## src/rtl/homomorphic_add_ctrl_pkg.sv

```systemverilog
// Shared types and sizing helpers for the homomorphic ciphertext-add controller.
package homomorphic_add_ctrl_pkg;

   localparam int CT_WIDTH = 10;

   typedef logic [CT_WIDTH-1:0] ct_word_t;

   typedef enum logic [1:0] {
      IDLE,
      READ,
      DRAIN
   } state_t;

   // Beats needed to move one ciphertext of dimension+1 words, rounded up.
   function automatic int calc_nb(input int dimension, input int parallel);
      return (dimension + parallel) / parallel;
   endfunction

   function automatic int calc_last_lanes(input int dimension, input int parallel);
      return (dimension + 1) - (calc_nb(dimension, parallel) - 1) * parallel;
   endfunction

endpackage

```

## src/rtl/ctrl_delay_line.sv

```systemverilog
// Two-stage pipeline carrying {valid, beat, last}; stage 1 enables the adder,
// stage 2 drives the destination write and the completion pulse.
module ctrl_delay_line #(
   parameter int ADDR_WIDTH = 8,
   parameter int PARALLEL   = 1,
   parameter int LAST_LANES = 1
) (
   input  logic                  clk,
   input  logic                  rst,
   input  logic                  issue_valid,
   input  logic [ADDR_WIDTH-1:0] issue_beat,
   input  logic                  issue_last,
   input  logic [ADDR_WIDTH-1:0] dst_base,
   output logic                  add_en,
   output logic                  wr_en,
   output logic [ADDR_WIDTH-1:0] wr_addr,
   output logic [PARALLEL-1:0]   wr_mask,
   output logic                  done
);

   logic                  valid1_reg;
   logic                  last1_reg;
   logic [ADDR_WIDTH-1:0] beat1_reg;
   logic                  wr_en_reg;
   logic                  done_reg;
   logic [ADDR_WIDTH-1:0] wr_addr_reg;
   logic [PARALLEL-1:0]   wr_mask_reg;
   logic [PARALLEL-1:0]   last_mask;

   genvar gi;
   generate
      for (gi = 0; gi < PARALLEL; gi++) begin : g_last_mask
         assign last_mask[gi] = (gi < LAST_LANES);
      end
   endgenerate

   always_ff @(posedge clk) begin
      if (rst) begin
         valid1_reg  <= 1'b0;
         last1_reg   <= 1'b0;
         beat1_reg   <= '0;
         wr_en_reg   <= 1'b0;
         done_reg    <= 1'b0;
         wr_addr_reg <= '0;
         wr_mask_reg <= '0;
      end else begin
         valid1_reg  <= issue_valid;
         last1_reg   <= issue_valid && issue_last;
         beat1_reg   <= issue_valid ? issue_beat : '0;
         wr_en_reg   <= valid1_reg;
         done_reg    <= valid1_reg && last1_reg;
         // Idle stages emit zero address and mask so nothing stale reaches memory.
         wr_addr_reg <= valid1_reg ? dst_base + beat1_reg : '0;
         wr_mask_reg <= !valid1_reg ? '0 : (last1_reg ? last_mask : '1);
      end
   end

   assign add_en  = valid1_reg;
   assign wr_en   = wr_en_reg;
   assign wr_addr = wr_addr_reg;
   assign wr_mask = wr_mask_reg;
   assign done    = done_reg;

endmodule

```

## src/rtl/homomorphic_add_ctrl.sv

```systemverilog
// Sequences a full-ciphertext add: streams both sources out of memory beat by
// beat, enables the lane adder, and writes the sums back to the destination.
module homomorphic_add_ctrl
   import homomorphic_add_ctrl_pkg::*;
#(
   parameter int CIPHERTEXT_WIDTH = 10,
   parameter int DIMENSION        = 1,
   parameter int PARALLEL         = 1,
   parameter int ADDR_WIDTH       = 8
) (
   input  logic                  clk,
   input  logic                  rst,
   input  logic                  start,
   input  logic [ADDR_WIDTH-1:0] src1_base,
   input  logic [ADDR_WIDTH-1:0] src2_base,
   input  logic [ADDR_WIDTH-1:0] dst_base,
   output logic                  busy,
   output logic                  done,
   output logic                  rd_en,
   output logic [ADDR_WIDTH-1:0] rd_addr1,
   output logic [ADDR_WIDTH-1:0] rd_addr2,
   output logic                  add_en,
   output logic                  wr_en,
   output logic [ADDR_WIDTH-1:0] wr_addr,
   output logic [PARALLEL-1:0]   wr_mask
);

   localparam int NB         = calc_nb(DIMENSION, PARALLEL);
   localparam int LAST_LANES = calc_last_lanes(DIMENSION, PARALLEL);
   localparam logic [ADDR_WIDTH-1:0] LAST_BEAT = ADDR_WIDTH'(NB - 1);

   generate
      if (CIPHERTEXT_WIDTH < 1 || DIMENSION < 1 || PARALLEL < 1 || ADDR_WIDTH < 1) begin : g_param_check
         $error("homomorphic_add_ctrl: widths, DIMENSION and PARALLEL must be positive");
      end
   endgenerate

   state_t                state_reg;
   logic [ADDR_WIDTH-1:0] k_reg;
   logic [ADDR_WIDTH-1:0] k_next;
   logic [ADDR_WIDTH-1:0] src1_reg;
   logic [ADDR_WIDTH-1:0] src2_reg;
   logic [ADDR_WIDTH-1:0] dst_reg;
   logic                  busy_reg;
   logic                  rd_en_reg;
   logic [ADDR_WIDTH-1:0] rd_addr1_reg;
   logic [ADDR_WIDTH-1:0] rd_addr2_reg;
   logic                  issue_last;

   assign k_next     = k_reg + ADDR_WIDTH'(1);
   assign issue_last = (k_reg == LAST_BEAT);

   always_ff @(posedge clk) begin
      if (rst) begin
         state_reg    <= IDLE;
         k_reg        <= '0;
         src1_reg     <= '0;
         src2_reg     <= '0;
         dst_reg      <= '0;
         busy_reg     <= 1'b0;
         rd_en_reg    <= 1'b0;
         rd_addr1_reg <= '0;
         rd_addr2_reg <= '0;
      end else begin
         unique case (state_reg)
            IDLE: begin
               if (start) begin
                  state_reg    <= READ;
                  k_reg        <= '0;
                  src1_reg     <= src1_base;
                  src2_reg     <= src2_base;
                  dst_reg      <= dst_base;
                  busy_reg     <= 1'b1;
                  rd_en_reg    <= 1'b1;
                  rd_addr1_reg <= src1_base;
                  rd_addr2_reg <= src2_base;
               end
            end
            READ: begin
               // Registers hold the beat being issued now; advance or finish.
               if (issue_last) begin
                  state_reg    <= DRAIN;
                  k_reg        <= '0;
                  rd_en_reg    <= 1'b0;
                  rd_addr1_reg <= '0;
                  rd_addr2_reg <= '0;
               end else begin
                  k_reg        <= k_next;
                  rd_addr1_reg <= src1_reg + k_next;
                  rd_addr2_reg <= src2_reg + k_next;
               end
            end
            DRAIN: begin
               if (done) begin
                  state_reg <= IDLE;
                  busy_reg  <= 1'b0;
               end
            end
            default: state_reg <= IDLE;
         endcase
      end
   end

   ctrl_delay_line #(
      .ADDR_WIDTH (ADDR_WIDTH),
      .PARALLEL   (PARALLEL),
      .LAST_LANES (LAST_LANES)
   ) u_delay_line (
      .clk         (clk),
      .rst         (rst),
      .issue_valid (rd_en_reg),
      .issue_beat  (k_reg),
      .issue_last  (issue_last),
      .dst_base    (dst_reg),
      .add_en      (add_en),
      .wr_en       (wr_en),
      .wr_addr     (wr_addr),
      .wr_mask     (wr_mask),
      .done        (done)
   );

   assign busy     = busy_reg;
   assign rd_en    = rd_en_reg;
   assign rd_addr1 = rd_addr1_reg;
   assign rd_addr2 = rd_addr2_reg;

endmodule
```

## config.mk

```make
export PLATFORM = asap7
export DESIGN_NAME = homomorphic_add_ctrl
export DESIGN_NICKNAME = d
export VERILOG_FILES = /design/src/rtl/homomorphic_add_ctrl_pkg.sv /design/src/rtl/ctrl_delay_line.sv /design/src/rtl/homomorphic_add_ctrl.sv
export SDC_FILE = /design/constraint.sdc
export NUM_CORES = 1
export LEC_CHECK = 0
export ABC_AREA = 1
export BUFFER_PORTS_ARGS = -buffer_cell BUFx2_ASAP7_75t_R
export CAP_MARGIN = 10
export CORE_MARGIN = 1
export CORE_UTILIZATION = 32
export CORNER = BC
export DETAILED_ROUTE_END_ITERATION = 10
export PLACE_DENSITY_LB_ADDON = 0.08
export SLEW_MARGIN = 0
export SYNTH_ARGS = -nofsm -noshare
export SYNTH_HDL_FRONTEND = slang
export SYNTH_SLANG_ARGS = --single-unit
```

## constraint.sdc

```tcl
# times in ps, capacitances in fF
create_clock -name clk -period 500 [get_ports clk]
set_input_delay 100 -clock clk [delete_from_list [all_inputs] [get_ports clk]]
set_output_delay 100 -clock clk [all_outputs]
set_load 1 [all_outputs]
```

* Word level (Yosys, flattened, before mapping)
Index checks and enable logic that the tools add are counted.
** Cells by class
- Bitwise gates (word level) :: 2
- Reductions and logical operators :: 12
- Equal/unequal tests :: 6
- $add $sub $neg :: 4
- Multiplexer cells :: 19
** Operator list (number)
- 8-bit two-way mux :: 6
- 8-bit case mux with 2 select lines :: 3
- 8-bit adder :: 3
- 3-bit AND reduction :: 3
- 8-bit by 1-bit adder with 8-bit output, second input constant :: 1
- 8-bit by 1-bit == test with 1-bit output, second input constant :: 1
- 2-bit two-way mux :: 3
- 2-bit case mux with 3 select lines :: 1
- 1-bit two-way mux :: 4
- 2-bit by 1-bit != test with 1-bit output, second input constant :: 2
- 1-bit case mux with 2 select lines :: 2
- 2-bit AND reduction :: 2
- 2-bit nonzero test :: 2
- 2-bit OR reduction :: 2
- 2-bit by 1-bit == test with 1-bit output, second input constant :: 1
- 2-bit == test, second input constant :: 1
- 1-bit logical AND :: 2
- 2-bit logical NOT :: 1
- 2-bit != test, second input constant :: 1
- 1-bit inverter :: 2
** Word-level totals
- Logic and storage cells :: 59
- Output and inout port bits :: 30
- Input bits :: 27
- Flip-flop bits (word level) :: 73

* Longest topological paths before layout
Gate-level depths: netlist of the first run.
- Depth in word-level cells :: 4
- Mapped depth :: 12
- Gate-level depth less buffers :: 11

* Modules after synthesis
Synthesis of the first run repeated with hierarchy kept, for this count alone.
** Unflattened totals
- Cells, all modules :: 526
- Area total of the unflattened synthesis :: 63.700 µm²
** By module, submodules not included
- homomorphic_add_ctrl :: cells each 396, instances 1, area each 47.166 µm², seq. area each 15.163 µm²
- ctrl_delay_line :: cells each 130, instances 1, area each 16.534 µm², seq. area each 5.832 µm²

* Worst setup path before layout of the first run
Ideal clock, no wire load.
- Path type :: reg2reg
- From :: register dst_reg[0]
- To :: register u_delay_line.wr_addr_reg[7] (netlist: u_delay_line.wr_addr[7])
- Clock period less this slack :: 274.6 ps
- Buffers on the path :: 1
- Stages on the path, launching flop included :: 13
- Setup time :: 15.1 ps
- Setup slack :: 225.4 ps
- Required time :: 484.9 ps
- Data arrival time :: 259.5 ps
- Cells stage by stage :: DFFHQNx1 > OR2x2 > BUFx2 > OAI21x1 > AO22x1 > NAND2x1 > NOR2x1 > OR3x1 > FAx1 > FAx1 > XOR2x2 > XOR2x2 > AND2x2
** Between the ends
- Cells in the longest elaborated chain, start to end :: 1
** Ends and longest elaborated chain
- from (decl) :: RTL line homomorphic_add_ctrl.sv:43 : logic [ADDR_WIDTH-1:0] dst_reg;
- from (signal assigned) :: RTL line homomorphic_add_ctrl.sv:72 : dst_reg <= dst_base;
- 8-bit adder :: RTL line ctrl_delay_line.sv:53 : wr_addr_reg <= valid1_reg ? dst_base + beat1_reg : '0;
- to (signal assigned) :: RTL line ctrl_delay_line.sv:53
- to (decl) :: RTL line ctrl_delay_line.sv:26 : logic [ADDR_WIDTH-1:0] wr_addr_reg;
No other way between the ends.
A chain may end at the register's enable or synchronous reset.

* Worst setup path in the final report of the first run
- From :: register state_reg[0]
- To :: register src1_reg[1]
** Between the ends
- Cells in the longest elaborated chain, start to end :: 2
** Ends and longest elaborated chain
- from (decl) :: RTL line homomorphic_add_ctrl.sv:38 : state_t state_reg;
- from (signal assigned) :: RTL line homomorphic_add_ctrl.sv:55 : state_reg <= IDLE;
- from (signal assigned) :: RTL line homomorphic_add_ctrl.sv:68 : state_reg <= READ;
- from (signal assigned) :: RTL line homomorphic_add_ctrl.sv:82 : state_reg <= DRAIN;
- 2-bit logical NOT :: RTL line homomorphic_add_ctrl.sv:65 : unique case (state_reg)
- 2-bit AND reduction (no line)
- to (signal assigned) :: RTL line homomorphic_add_ctrl.sv:70 : src1_reg <= src1_base;
- to (decl) :: RTL line homomorphic_add_ctrl.sv:41 : logic [ADDR_WIDTH-1:0] src1_reg;
No other way between the ends.

==> out/qor.txt, run 1 <==
Int Pwr: 0.000406 W
Floorplan row count: 49
Wire per inst: 1.89 um
IO Port Bufs: 56
CTS tree: done
Fraction of layout cells with a size suffix above 1: 36.8%
Die Wd: 15.3 um
RSZ-0062 raised after global routing: no
Fin area: 64.7 um2
Net Sw Power: 0.000154 W
Share of total power in combinational logic: 21.6%
Max-slew headroom: 42.2%
Worst-path clk slew: 17 ps
Syn_area_per_cell: 0.124 um2
Setup bufs post-CTS: 0
Total of max-cap violations: 0
Power share of the clock group: 33.2%
Worst Setup End Kind: flop
XOR/XNOR share of the synthesized area: 5.63%
Routed Antenna Nets: 0
Core area: 176 um2
Final Wtd Congestion: 0.528
Setup TNS: 0 ps
Post-synthesis simple-gate area fraction: 17.9%
Die area: 235 um2
Grt total ovfl: 0
Ports: 57
Clock Path Buffers: 2
Warnings from Yosys: 1
#FFs+latches synth: 72
Fmax: 3.45 GHz
Status: finished clean
Netlist cell types: 29
Hold Path Origin: u_delay_line.last1_reg
Sequential power share: 45.1%
Clock latency on the worst-skew pair: 47 ps
Critical path arrival: 329 ps
First-pass GRT wire length: 1790 um
Synthesized instance count: 458
Worst Tran Pin Value: 185 ps
Adder-Cell Fraction of Synth Area: 3.43%
Largest net degree at the start of global routing: 38
Power density over the cells: 8660 nW/um2
Worst R2R Start: state_reg[0]
PostCTS Resize Cnt: 0
Syn-to-layout area delta: 13.5%
Smallest hold slack: 40.2 ps
Sw Ratio: 27.5%
Total Wirelength: 1150 um
Tightest Hold Check Type: reg -> reg
Die Ht: 15.3 um
Total track usage: 6.24%
Peak VDD IR: 1.92 mV
Critical Path RT: 539 ps
1st-pass router iterations: 2
Critical path class: reg -> reg
Antenna diodes: 0
Startpoint types: flop
Initial Util: 32.4%
Max-slew violations: 0
Total CTS buffers: 9
Net Count, Synth: 492
Final Skew: 2.75 ps
DRT iter0 DRCs: 58
Final Total Pwr: 0.000560 W
Largest family of logic cells by synthesized area: compound AO/OA/AOI/OAI gates
Crit Path Max Fanout: 17
DRC: 0
DP Area: 62.5 um2
CTS HTree Levels: 3
Number of global-route vias before repair: 3572
Compound-Gate Fraction of Synth Area: 27.1%
TritonCTS Sinks: 72
Root Driver: BUFx4
DR vias/cell: 6.17
Final hold violation count: 0
Final HPWL DP: 847 um
Leakage power: 39.1 nW
Final worst path period need: 290 ps
Via count: 3760
Core Util, Final: 36.8%
Worst Setup SP: state_reg[0]
Final setup fails: 0
Total Nets Final: 541
Hold Buf Count CTS: 0
Netlist Area Pre-Place: 57.0 um2
Sequential share of the synthesized area: 36.8%
Final Cycle Share: 58.0%
==> Yosys cell counts <==
master | instances | area share (%)
FAx1 | 7 | 2.5
NAND2x2 | 3 | 0.77
AO21x1 | 37 | 5.7
OR3x1 | 3 | 0.46
OR5x1 | 1 | 0.20
AO22x1 | 1 | 0.23
AND3x1 | 8 | 1.2
XNOR2x2 | 2 | 0.56
OR2x2 | 3 | 0.46
NOR3x1 | 4 | 1.1
NAND3x1 | 5 | 1.4
AOI21x1 | 29 | 5.9
NOR2x2 | 1 | 0.26
AO32x1 | 6 | 1.2
AND2x2 | 28 | 4.3
OAI21x1 | 18 | 3.7
NOR2x1 | 19 | 2.9
DFFHQNx1 | 72 | 37
OA21x2 | 39 | 7.0
BUFx6f | 1 | 0.26
INVx1 | 81 | 6.2
NAND2x1 | 31 | 4.8
XOR2x2 | 18 | 5.1
OA211x2 | 15 | 3.1
INVx3 | 2 | 0.26
AOI22x1 | 1 | 0.26
BUFx2 | 18 | 2.3
MAJx2 | 4 | 0.92
INVx2 | 1 | 0.10
==> cells by family (layout without fill, tap and decap cells) <==
kind of cell	Yosys count	in the layout
flip-flops	72	72
AO/OA/AOI/OAI	146	146
XOR/XNOR	20	20
adder cells (fa/ha/maj)	11	11
AND/OR/NAND/NOR	106	106
buffers and inverters	103	156
==> per-stage QoR <==
step,worst slack [ps],cells
detailed placement,163,594
finish,210,609
floorplan,225,458
global placement,168,594
global route,197,609
CTS,210,609
==> cell type report <==
cell class / count / area, um2
Fill cell: 859 / 111
Multi-Input combinational cell: 283 / 30.8
Sequential cell: 72 / 21.0
Timing Repair Buffer: 57 / 4.17
Inverter: 84 / 3.75
Tap cell: 98 / 2.86
Clock buffer: 15 / 2.13
==> worst paths after layout <==
check / endpoint / slack (ps) / cells past startpoint
setup reg to reg: src1_reg[1] / 210 / 5
setup / recovery: src1_reg[1] / 210 / 5
hold / removal: u_delay_line.done / 40 / 2
hold reg to reg: u_delay_line.done / 40 / 2
==> cell usage in the layout, fill, tap and decap left out, types with 2 or more instances in the layout <==
| master | n |
|---|---|
| AND2x2 | 28 |
| AND3x1 | 8 |
| AO21x1 | 37 |
| AO32x1 | 6 |
| AOI21x1 | 29 |
| BUFx12 | 2 |
| BUFx2 | 57 |
| BUFx4 | 9 |
| BUFx4f | 2 |
| DFFHQNx1 | 72 |
| FAx1 | 7 |
| INVx1 | 81 |
| INVx3 | 2 |
| MAJx2 | 4 |
| NAND2x1 | 31 |
| NAND2x2 | 3 |
| NAND3x1 | 5 |
| NOR2x1 | 19 |
| NOR3x1 | 4 |
| OA211x2 | 15 |
| OA21x2 | 39 |
| OAI21x1 | 18 |
| OR2x2 | 3 |
| OR3x1 | 3 |
| XNOR2x2 | 2 |
| XOR2x2 | 18 |
==> per-layer routing <==
layer | wire length (um) | GRT usage [%] | vias up
M7 | 0 | 0 | -
M6 | 0 | 0 | 0
M5 | 49 | 2.59 | 0
M4 | 64 | 1.72 | 41
M3 | 529 | 11.8 | 125
M2 | 511 | 14.4 | 2035
M1 | - | - | 1559
==> worst max-delay path, stage by stage, from the launching register on <==
cell,delay [ps]
DFFHQNx1,66
AND3x1,65
INVx1,68
BUFx3,43
NAND2x1,12
OA211x2,21
==> power groups by stage <==
stage / clock network (W) / logic, W / registers [W]
2_1_floorplan: 0 / 0.000101 / 0.000258
3_3_place_gp: 0 / 0.000122 / 0.000261
3_5_place_dp: 0 / 0.000122 / 0.000260
4_1_cts: 0.000189 / 0.000122 / 0.000253
5_1_grt: 0.000197 / 0.000128 / 0.000254
6_report: 0.000186 / 0.000121 / 0.000253
No activity file was read; power rests on OpenSTA's default activity.
==> inputs of run 2 (changes only) <==
clock period = 290 ps   (was 500 ps; I/O delays follow)
==> run 2 against run 1 <==
  * Sequential power grew 72%
  * First-iteration DRC count shrank 1.7%
  * Non-clock buffer count grew 6
  * Sequential share of layout area shrank 0.30 points
  * Cell count grew 1.1%
  * Largest power group unchanged
  * Highest routed layer unchanged
==> out/qor.txt, run 2 (synthesis gave the netlist of run 1 again) <==
Wire per inst: 1.86 um (was 1.89 um)
Power density over the cells: 14900 nW/um2 (was 8660 nW/um2)
Die area: 235 um2 (unchanged)
Routed Antenna Nets: 0 (unchanged)
Total of max-cap violations: 0 (unchanged)
DR vias/cell: 6.09 (was 6.17)
Final hold violation count: 0 (unchanged)
Antenna diodes: 0 (unchanged)
Setup bufs post-CTS: 0 (unchanged)
Core area: 176 um2 (unchanged)
Net Sw Power: 0.000269 W (was 0.000154 W)
Final HPWL DP: 841 um (was 847 um)
Total Wirelength: 1140 um (was 1150 um)
Final Wtd Congestion: 0.524 (was 0.528)
Leakage power: 39.6 nW (was 39.1 nW)
Power share of the clock group: 33.3% (was 33.2%)
First-pass GRT wire length: 1810 um (was 1790 um)
Fin area: 65.3 um2 (was 64.7 um2)
Initial Util: 32.4% (unchanged)
Final Cycle Share: 92.5% (was 58.0%)
Max-slew headroom: 76.0% (was 42.2%)
Final Skew: 2.55 ps (was 2.75 ps)
Total Nets Final: 547 (was 541)
1st-pass router iterations: 2 (unchanged)
Number of global-route vias before repair: 3724 (was 3572)
Core Util, Final: 37.1% (was 36.8%)
Max-slew violations: 0 (unchanged)
Die Ht: 15.3 um (unchanged)
Most common cell after layout, fill and taps aside: INVx1 (unchanged)
TritonCTS Sinks: 72 (unchanged)
PostCTS Resize Cnt: 0 (unchanged)
Worst Setup End Kind: flop (unchanged)
Sw Ratio: 27.7% (was 27.5%)
Fraction of layout cells with a size suffix above 1: 37.6% (was 36.8%)
Int Pwr: 0.000702 W (was 0.000406 W)
R2R Setup Slk: 22 ps (was 210 ps)
DP Area: 63.1 um2 (was 62.5 um2)
Hold Buf Count CTS: 0 (unchanged)
Critical Path RT: 329 ps (was 539 ps)
CTS HTree Levels: 3 (unchanged)
Largest net degree at the start of global routing: 38 (unchanged)
Root Driver: BUFx4 (unchanged)
Fmax: 3.73 GHz (was 3.45 GHz)
# fillers: 888 (was 859)
Status: finished clean (unchanged)
Worst Tran Pin Value: 76.8 ps (was 185 ps)
Share of total power in combinational logic: 21.9% (was 21.6%)
Sequential power share: 44.8% (was 45.1%)
Worst slack at placement: 17.6 ps (was 163 ps)
Peak VDD IR: 2.86 mV (was 1.92 mV)
Via count: 3749 (was 3760)
Worst-path clk slew: 17 ps (about the same)
Post-route setup slack: 21.9 ps (was 210 ps)
Tightest Hold Check Type: in -> reg (was reg -> reg)
Clock Path Buffers: 2 (unchanged)
RSZ-0062 raised after global routing: no (unchanged)
Ports: 57 (unchanged)
Grt total ovfl: 0 (unchanged)
DRC: 0 (unchanged)
Final setup fails: 0 (unchanged)
CTS tree: done (unchanged)
DRT iter0 DRCs: 57 (was 58)
Critical path class: reg -> reg (unchanged)
IO Port Bufs: 56 (unchanged)
Crit Path Max Fanout: 4 (was 17)
Total CTS buffers: 9 (unchanged)
Startpoint types: flop (unchanged)
Critical path arrival: 307 ps (was 329 ps)
Total track usage: 6.28% (was 6.24%)
Final worst path period need: 268 ps (was 290 ps)
Die Wd: 15.3 um (unchanged)
Clock latency on the worst-skew pair: 47 ps (about the same)
Floorplan row count: 49 (unchanged)
Syn-to-layout area delta: 14.6% (was 13.5%)
Setup TNS: 0 ps (unchanged)
Most frequent cells in the layout: 81 x INVx1, 72 x DFFHQNx1, 59 x BUFx2, 39 x OA21x2, 37 x AO21x1 (was 81 x INVx1, 72 x DFFHQNx1, 57 x BUFx2, 39 x OA21x2, 37 x AO21x1)
==> run 2: layout make-up <==
cell class	instances	area (um2)	share of cell area, %
Timing Repair Buffer	63	4.75	7.28
Tap cell	98	2.86	4.38
Clock buffer	16	2.16	3.31
Sequential cell	72	21.0	32.2
Inverter	84	3.75	5.74
Multi-Input combinational cell	283	30.8	47.1
==> run 2: worst paths after layout <==
kind | from | endpoint | cells past startpoint
hold / removal | dst_base[7] | dst_reg[7] | 2
hold reg to reg | u_delay_line.last1_reg | u_delay_line.done | 2
setup reg to reg | dst_reg[0] | u_delay_line.wr_addr[7] | 11
setup / recovery | dst_reg[0] | u_delay_line.wr_addr[7] | 11
==> run 2: through the flow <==
stage	instances	hold slack, ps	total power (W)
after floorplan	458	39.9	0.000619
after global routing	616	20.7	0.00100
after detailed placement	600	40.8	0.000663
final	616	24.8	0.000970
after global placement	600	40.9	0.000662
after CTS	616	22.3	0.000979
==> run 2: critical path, cell delays in order (launching register included) <==
cell and delay [ps]:
DFFHQNx1 46, OR2x2 23, OAI21x1 8, AO22x1 24, NAND2x1 18, NOR2x1 10, OR3x1 23, FAx1 22
FAx1 20, XOR2x2 29, XOR2x2 23, AND2x2 14
==> run 2: layer usage <==
| metal | track usage, % | routed length [um] | up-vias |
|---|---|---|---|
| M6 | 0 | 0 | 0 |
| M5 | 2.48 | 46 | 0 |
| M1 | - | - | 1572 |
| M4 | 1.81 | 67 | 44 |
| M2 | 13.9 | 490 | 2006 |
| M7 | 0 | 0 | - |
| M3 | 12.4 | 539 | 127 |
==> run 2: power groups by stage <==
stage          clock network (W)  registers, W  logic (W)
2_1_floorplan                  0      0.000445   0.000174
3_3_place_gp                   0      0.000448   0.000214
3_5_place_dp                   0      0.000448   0.000215
4_1_cts                 0.000329      0.000435   0.000215
5_1_grt                 0.000341      0.000436   0.000225
6_report                0.000323      0.000434   0.000212
==> inputs of run 3 (changes only) <==
ABC_AREA = default   (was 1)
==> run 3 against run 2 <==
  * Core utilization rose by 0.54 points
  * Largest power group unchanged
  * Highest routed layer unchanged
  * Clock skew rose by 0.76 ps
  * Critical path type unchanged
  * Critical endpoint is now rd_addr2[6]
  * Routed wire length grew 5.6%
==> out/qor.txt, run 3 <==
Netlist cell types: 34 (was 29)
Leading area contributor after synthesis: DFFHQNx1 (unchanged)
Routed Antenna Nets: 0 (unchanged)
Fraction of layout cells with a size suffix above 1: 49.8% (was 37.6%)
Final Cycle Share: 95.7% (was 92.5%)
Synth top area cells: DFFHQNx1 38%, OA211x2 8.2%, XNOR2x2 6.6% (was DFFHQNx1 37%, OA21x2 7.0%, INVx1 6.2%)
Clock latency on the worst-skew pair: 48 ps (was 47 ps)
DRC: 0 (unchanged)
Post-synthesis simple-gate area fraction: 16.8% (was 17.9%)
Status: finished clean (unchanged)
Setup TNS: 0 ps (unchanged)
IO Port Bufs: 56 (unchanged)
Final setup fails: 0 (unchanged)
Total of max-cap violations: 0 (unchanged)
Largest family of logic cells by synthesized area: compound AO/OA/AOI/OAI gates (unchanged)
Net Count, Synth: 447 (was 492)
Number of global-route vias before repair: 3660 (was 3724)
Final worst path period need: 278 ps (was 268 ps)
Syn-to-layout area delta: 15.4% (was 14.6%)
Critical path arrival: 323 ps (was 307 ps)
Critical Path RT: 336 ps (was 329 ps)
Clock Path Buffers: 2 (unchanged)
Die area: 231 um2 (was 235 um2)
#FFs+latches synth: 72 (unchanged)
M2 wire length: 540 um (was 490 um)
Warnings from Yosys: 1 (unchanged)
Power density over the cells: 14700 nW/um2 (was 14900 nW/um2)
Final Total Pwr: 0.000949 W (was 0.000970 W)
Most common cell after layout, fill and taps aside: DFFHQNx1 (was INVx1)
Tightest Hold Check Type: in -> reg (unchanged)
RSZ-0062 raised after global routing: no (unchanged)
Largest net degree at the start of global routing: 30 (was 38)
Setup bufs post-CTS: 0 (unchanged)
Die Wd: 15.2 um (was 15.3 um)
Yosys top cell area share: 37.6% (was 36.8%)
First-pass GRT wire length: 1880 um (was 1810 um)
Total track usage: 6.53% (was 6.28%)
CTS tree: done (unchanged)
Main synth FF type: DFFHQNx1 (unchanged)
Routed wl M4: 84 um (was 67 um)
Top sig layer: M5 (unchanged)
Core area: 171 um2 (was 176 um2)
Syn_area_per_cell: 0.135 um2 (was 0.124 um2)
Hold Path Origin: dst_base[2] (was dst_base[7])
Total Wirelength: 1210 um (was 1140 um)
Worst-path clk slew: 20 ps (was 17 ps)
Routed M3 length: 543 um (was 539 um)
Floorplan row count: 48 (was 49)
1st-pass router iterations: 4 (was 2)
R2R Setup Slk: 12 ps (was 22 ps)
Worst Setup End Kind: flop (unchanged)
Grt total ovfl: 0 (unchanged)
Fmax: 3.60 GHz (was 3.73 GHz)
Initial Util: 32.7% (was 32.4%)
Inst Count DP: 556 (was 600)
Critical path class: reg -> reg (unchanged)
Root Driver: BUFx4 (unchanged)
DR vias/cell: 6.73 (was 6.09)
Compound-Gate Fraction of Synth Area: 23.8% (was 27.1%)
Crit Path Max Fanout: 7 (was 4)
Netlist Area Pre-Place: 55.8 um2 (was 57.0 um2)
Max-slew headroom: 77.8% (was 76.0%)
Ports: 57 (unchanged)
Antenna diodes: 0 (unchanged)
Adder-Cell Fraction of Synth Area: 4.44% (was 3.43%)
Startpoint types: flop (unchanged)
Most frequent cells in the layout: 72 x DFFHQNx1, 58 x BUFx2, 48 x INVx1, 39 x OA211x2, 27 x NAND2x1 (was 81 x INVx1, 72 x DFFHQNx1, 59 x BUFx2, 39 x OA21x2, 37 x AO21x1)
Min-Delay Endpoint: dst_reg[2] (was dst_reg[7])
Post-route setup slack: 12.4 ps (was 21.9 ps)
Async set-reset flop share out of synthesis: 0% (unchanged)
PostCTS Resize Cnt: 0 (unchanged)
Peak VDD IR: 3.35 mV (was 2.86 mV)
Worst Tran Pin Value: 71.1 ps (was 76.8 ps)
Sequential share of the synthesized area: 37.6% (was 36.8%)
XOR/XNOR share of the synthesized area: 9.51% (was 5.63%)
TritonCTS Sinks: 72 (unchanged)
Total Nets Final: 505 (was 547)
Finished Layout Cells: 572 (was 616)
Max-slew violations: 0 (unchanged)
Top cells by count, synth: 72 x DFFHQNx1, 48 x INVx1, 39 x OA211x2, 27 x NAND2x1, 26 x OA21x2 (was 81 x INVx1, 72 x DFFHQNx1, 39 x OA21x2, 37 x AO21x1, 31 x NAND2x1)
Final HPWL DP: 884 um (was 841 um)
Synthesized instance count: 413 (was 458)
Total CTS buffers: 9 (unchanged)
Wire per inst: 2.11 um (was 1.86 um)
R2R cell count: 9 (was 11)
Worst Hold Depth: 2 (unchanged)
Final hold violation count: 0 (unchanged)
DRT iter0 DRCs: 130 (was 57)
Die Ht: 15.2 um (was 15.3 um)
Worst slack at placement: 9.79 ps (was 17.6 ps)
Top-count cell post-synth: DFFHQNx1 (was INVx1)
Hold Buf Count CTS: 0 (unchanged)
Leakage power: 41.4 nW (was 39.6 nW)
Final Skew: 3.31 ps (was 2.55 ps)
Final Wtd Congestion: 0.522 (was 0.524)
Reg2Reg Capture Point: rd_addr2[6] (was u_delay_line.wr_addr[7])
Worst R2R Start: k_reg[0] (was dst_reg[0])
Worst Setup SP: k_reg[0] (was dst_reg[0])
Via count: 3847 (was 3749)
CTS HTree Levels: 3 (unchanged)
[run 3: cell types whose count changed after synthesis, moves of 10 or more]
cell | before | now
OA21x2 | 39 | 26
AO21x1 | 37 | 14
OR3x1 | 3 | 13
AOI21x1 | 29 | 6
XNOR2x2 | 2 | 23
AO221x1 | 0 | 10
INVx1 | 81 | 48
OAI21x1 | 18 | 2
OA211x2 | 15 | 39
[run 3: worst max path at each step]
| stage | slack [ps] | cells past startpoint | endpoint |
|---|---|---|---|
| finish | 12 | 9 | rd_addr2[6] |
| CTS | 12 | 9 | rd_addr2[6] |
| global route | 5 | 9 | rd_addr2[6] |
| floorplan | 20 | 11 | u_delay_line.wr_addr[7] |
| global placement | 13 | 9 | rd_addr2[4] |
| detailed placement | 10 | 9 | rd_addr2[4] |
[run 3: logic make-up (layout without fill, tap and decap cells)]
kind of cell    count (synthesis)  count (layout)
compound gates                113             113
simple gates                  104             104
buf+inv                        76             139
xor+xnor                       33              33
flops                          72              72
fa+ha+maj                      15              15
[run 3: through the flow]
stage                     hold WS, ps  utilization [%]  cell area [um2]
final                            27.6             37.7             64.4
after global routing             24.7             37.7             64.4
after detailed placement         39.9             36.5             62.3
after CTS                        26.5             37.7             64.4
after floorplan                  38.2                -             55.8
after global placement           40.5             36.5             62.3
[run 3: worst max-delay path, cell delays in order (launching register included)]
cell and delay, ps:
DFFHQNx1 56, XNOR2x2 38, FAx1 29, INVx1 17, OR4x1 28, AO32x1 27, AO222x2 34, AND3x1 13
OA21x2 16, OA21x2 16
[run 3: cell type report]
cell class                 count  area, um2
fill                         862        106
multi-input combinational    265       30.4
sequential                    72       21.0
timing repair buffer          75       5.98
tap                           96       2.80
inverter                      48       2.10
clock buffer                  14       1.85
clock inverter                 2      0.204
[run 3: report_power, final]
group / internal, W / switching, W
logic: 0.000111 / 0.0000931
clock network: 0.000165 / 0.000145
registers: 0.000410 / 0.0000242
total: 0.000687 / 0.000262
[run 3: per-layer routing]
metal | track usage (%) | vias up
M7 | 0 | -
M6 | 0 | 0
M5 | 2.39 | 0
M4 | 1.98 | 34
M3 | 12.1 | 159
M2 | 15.6 | 2137
M1 | - | 1517
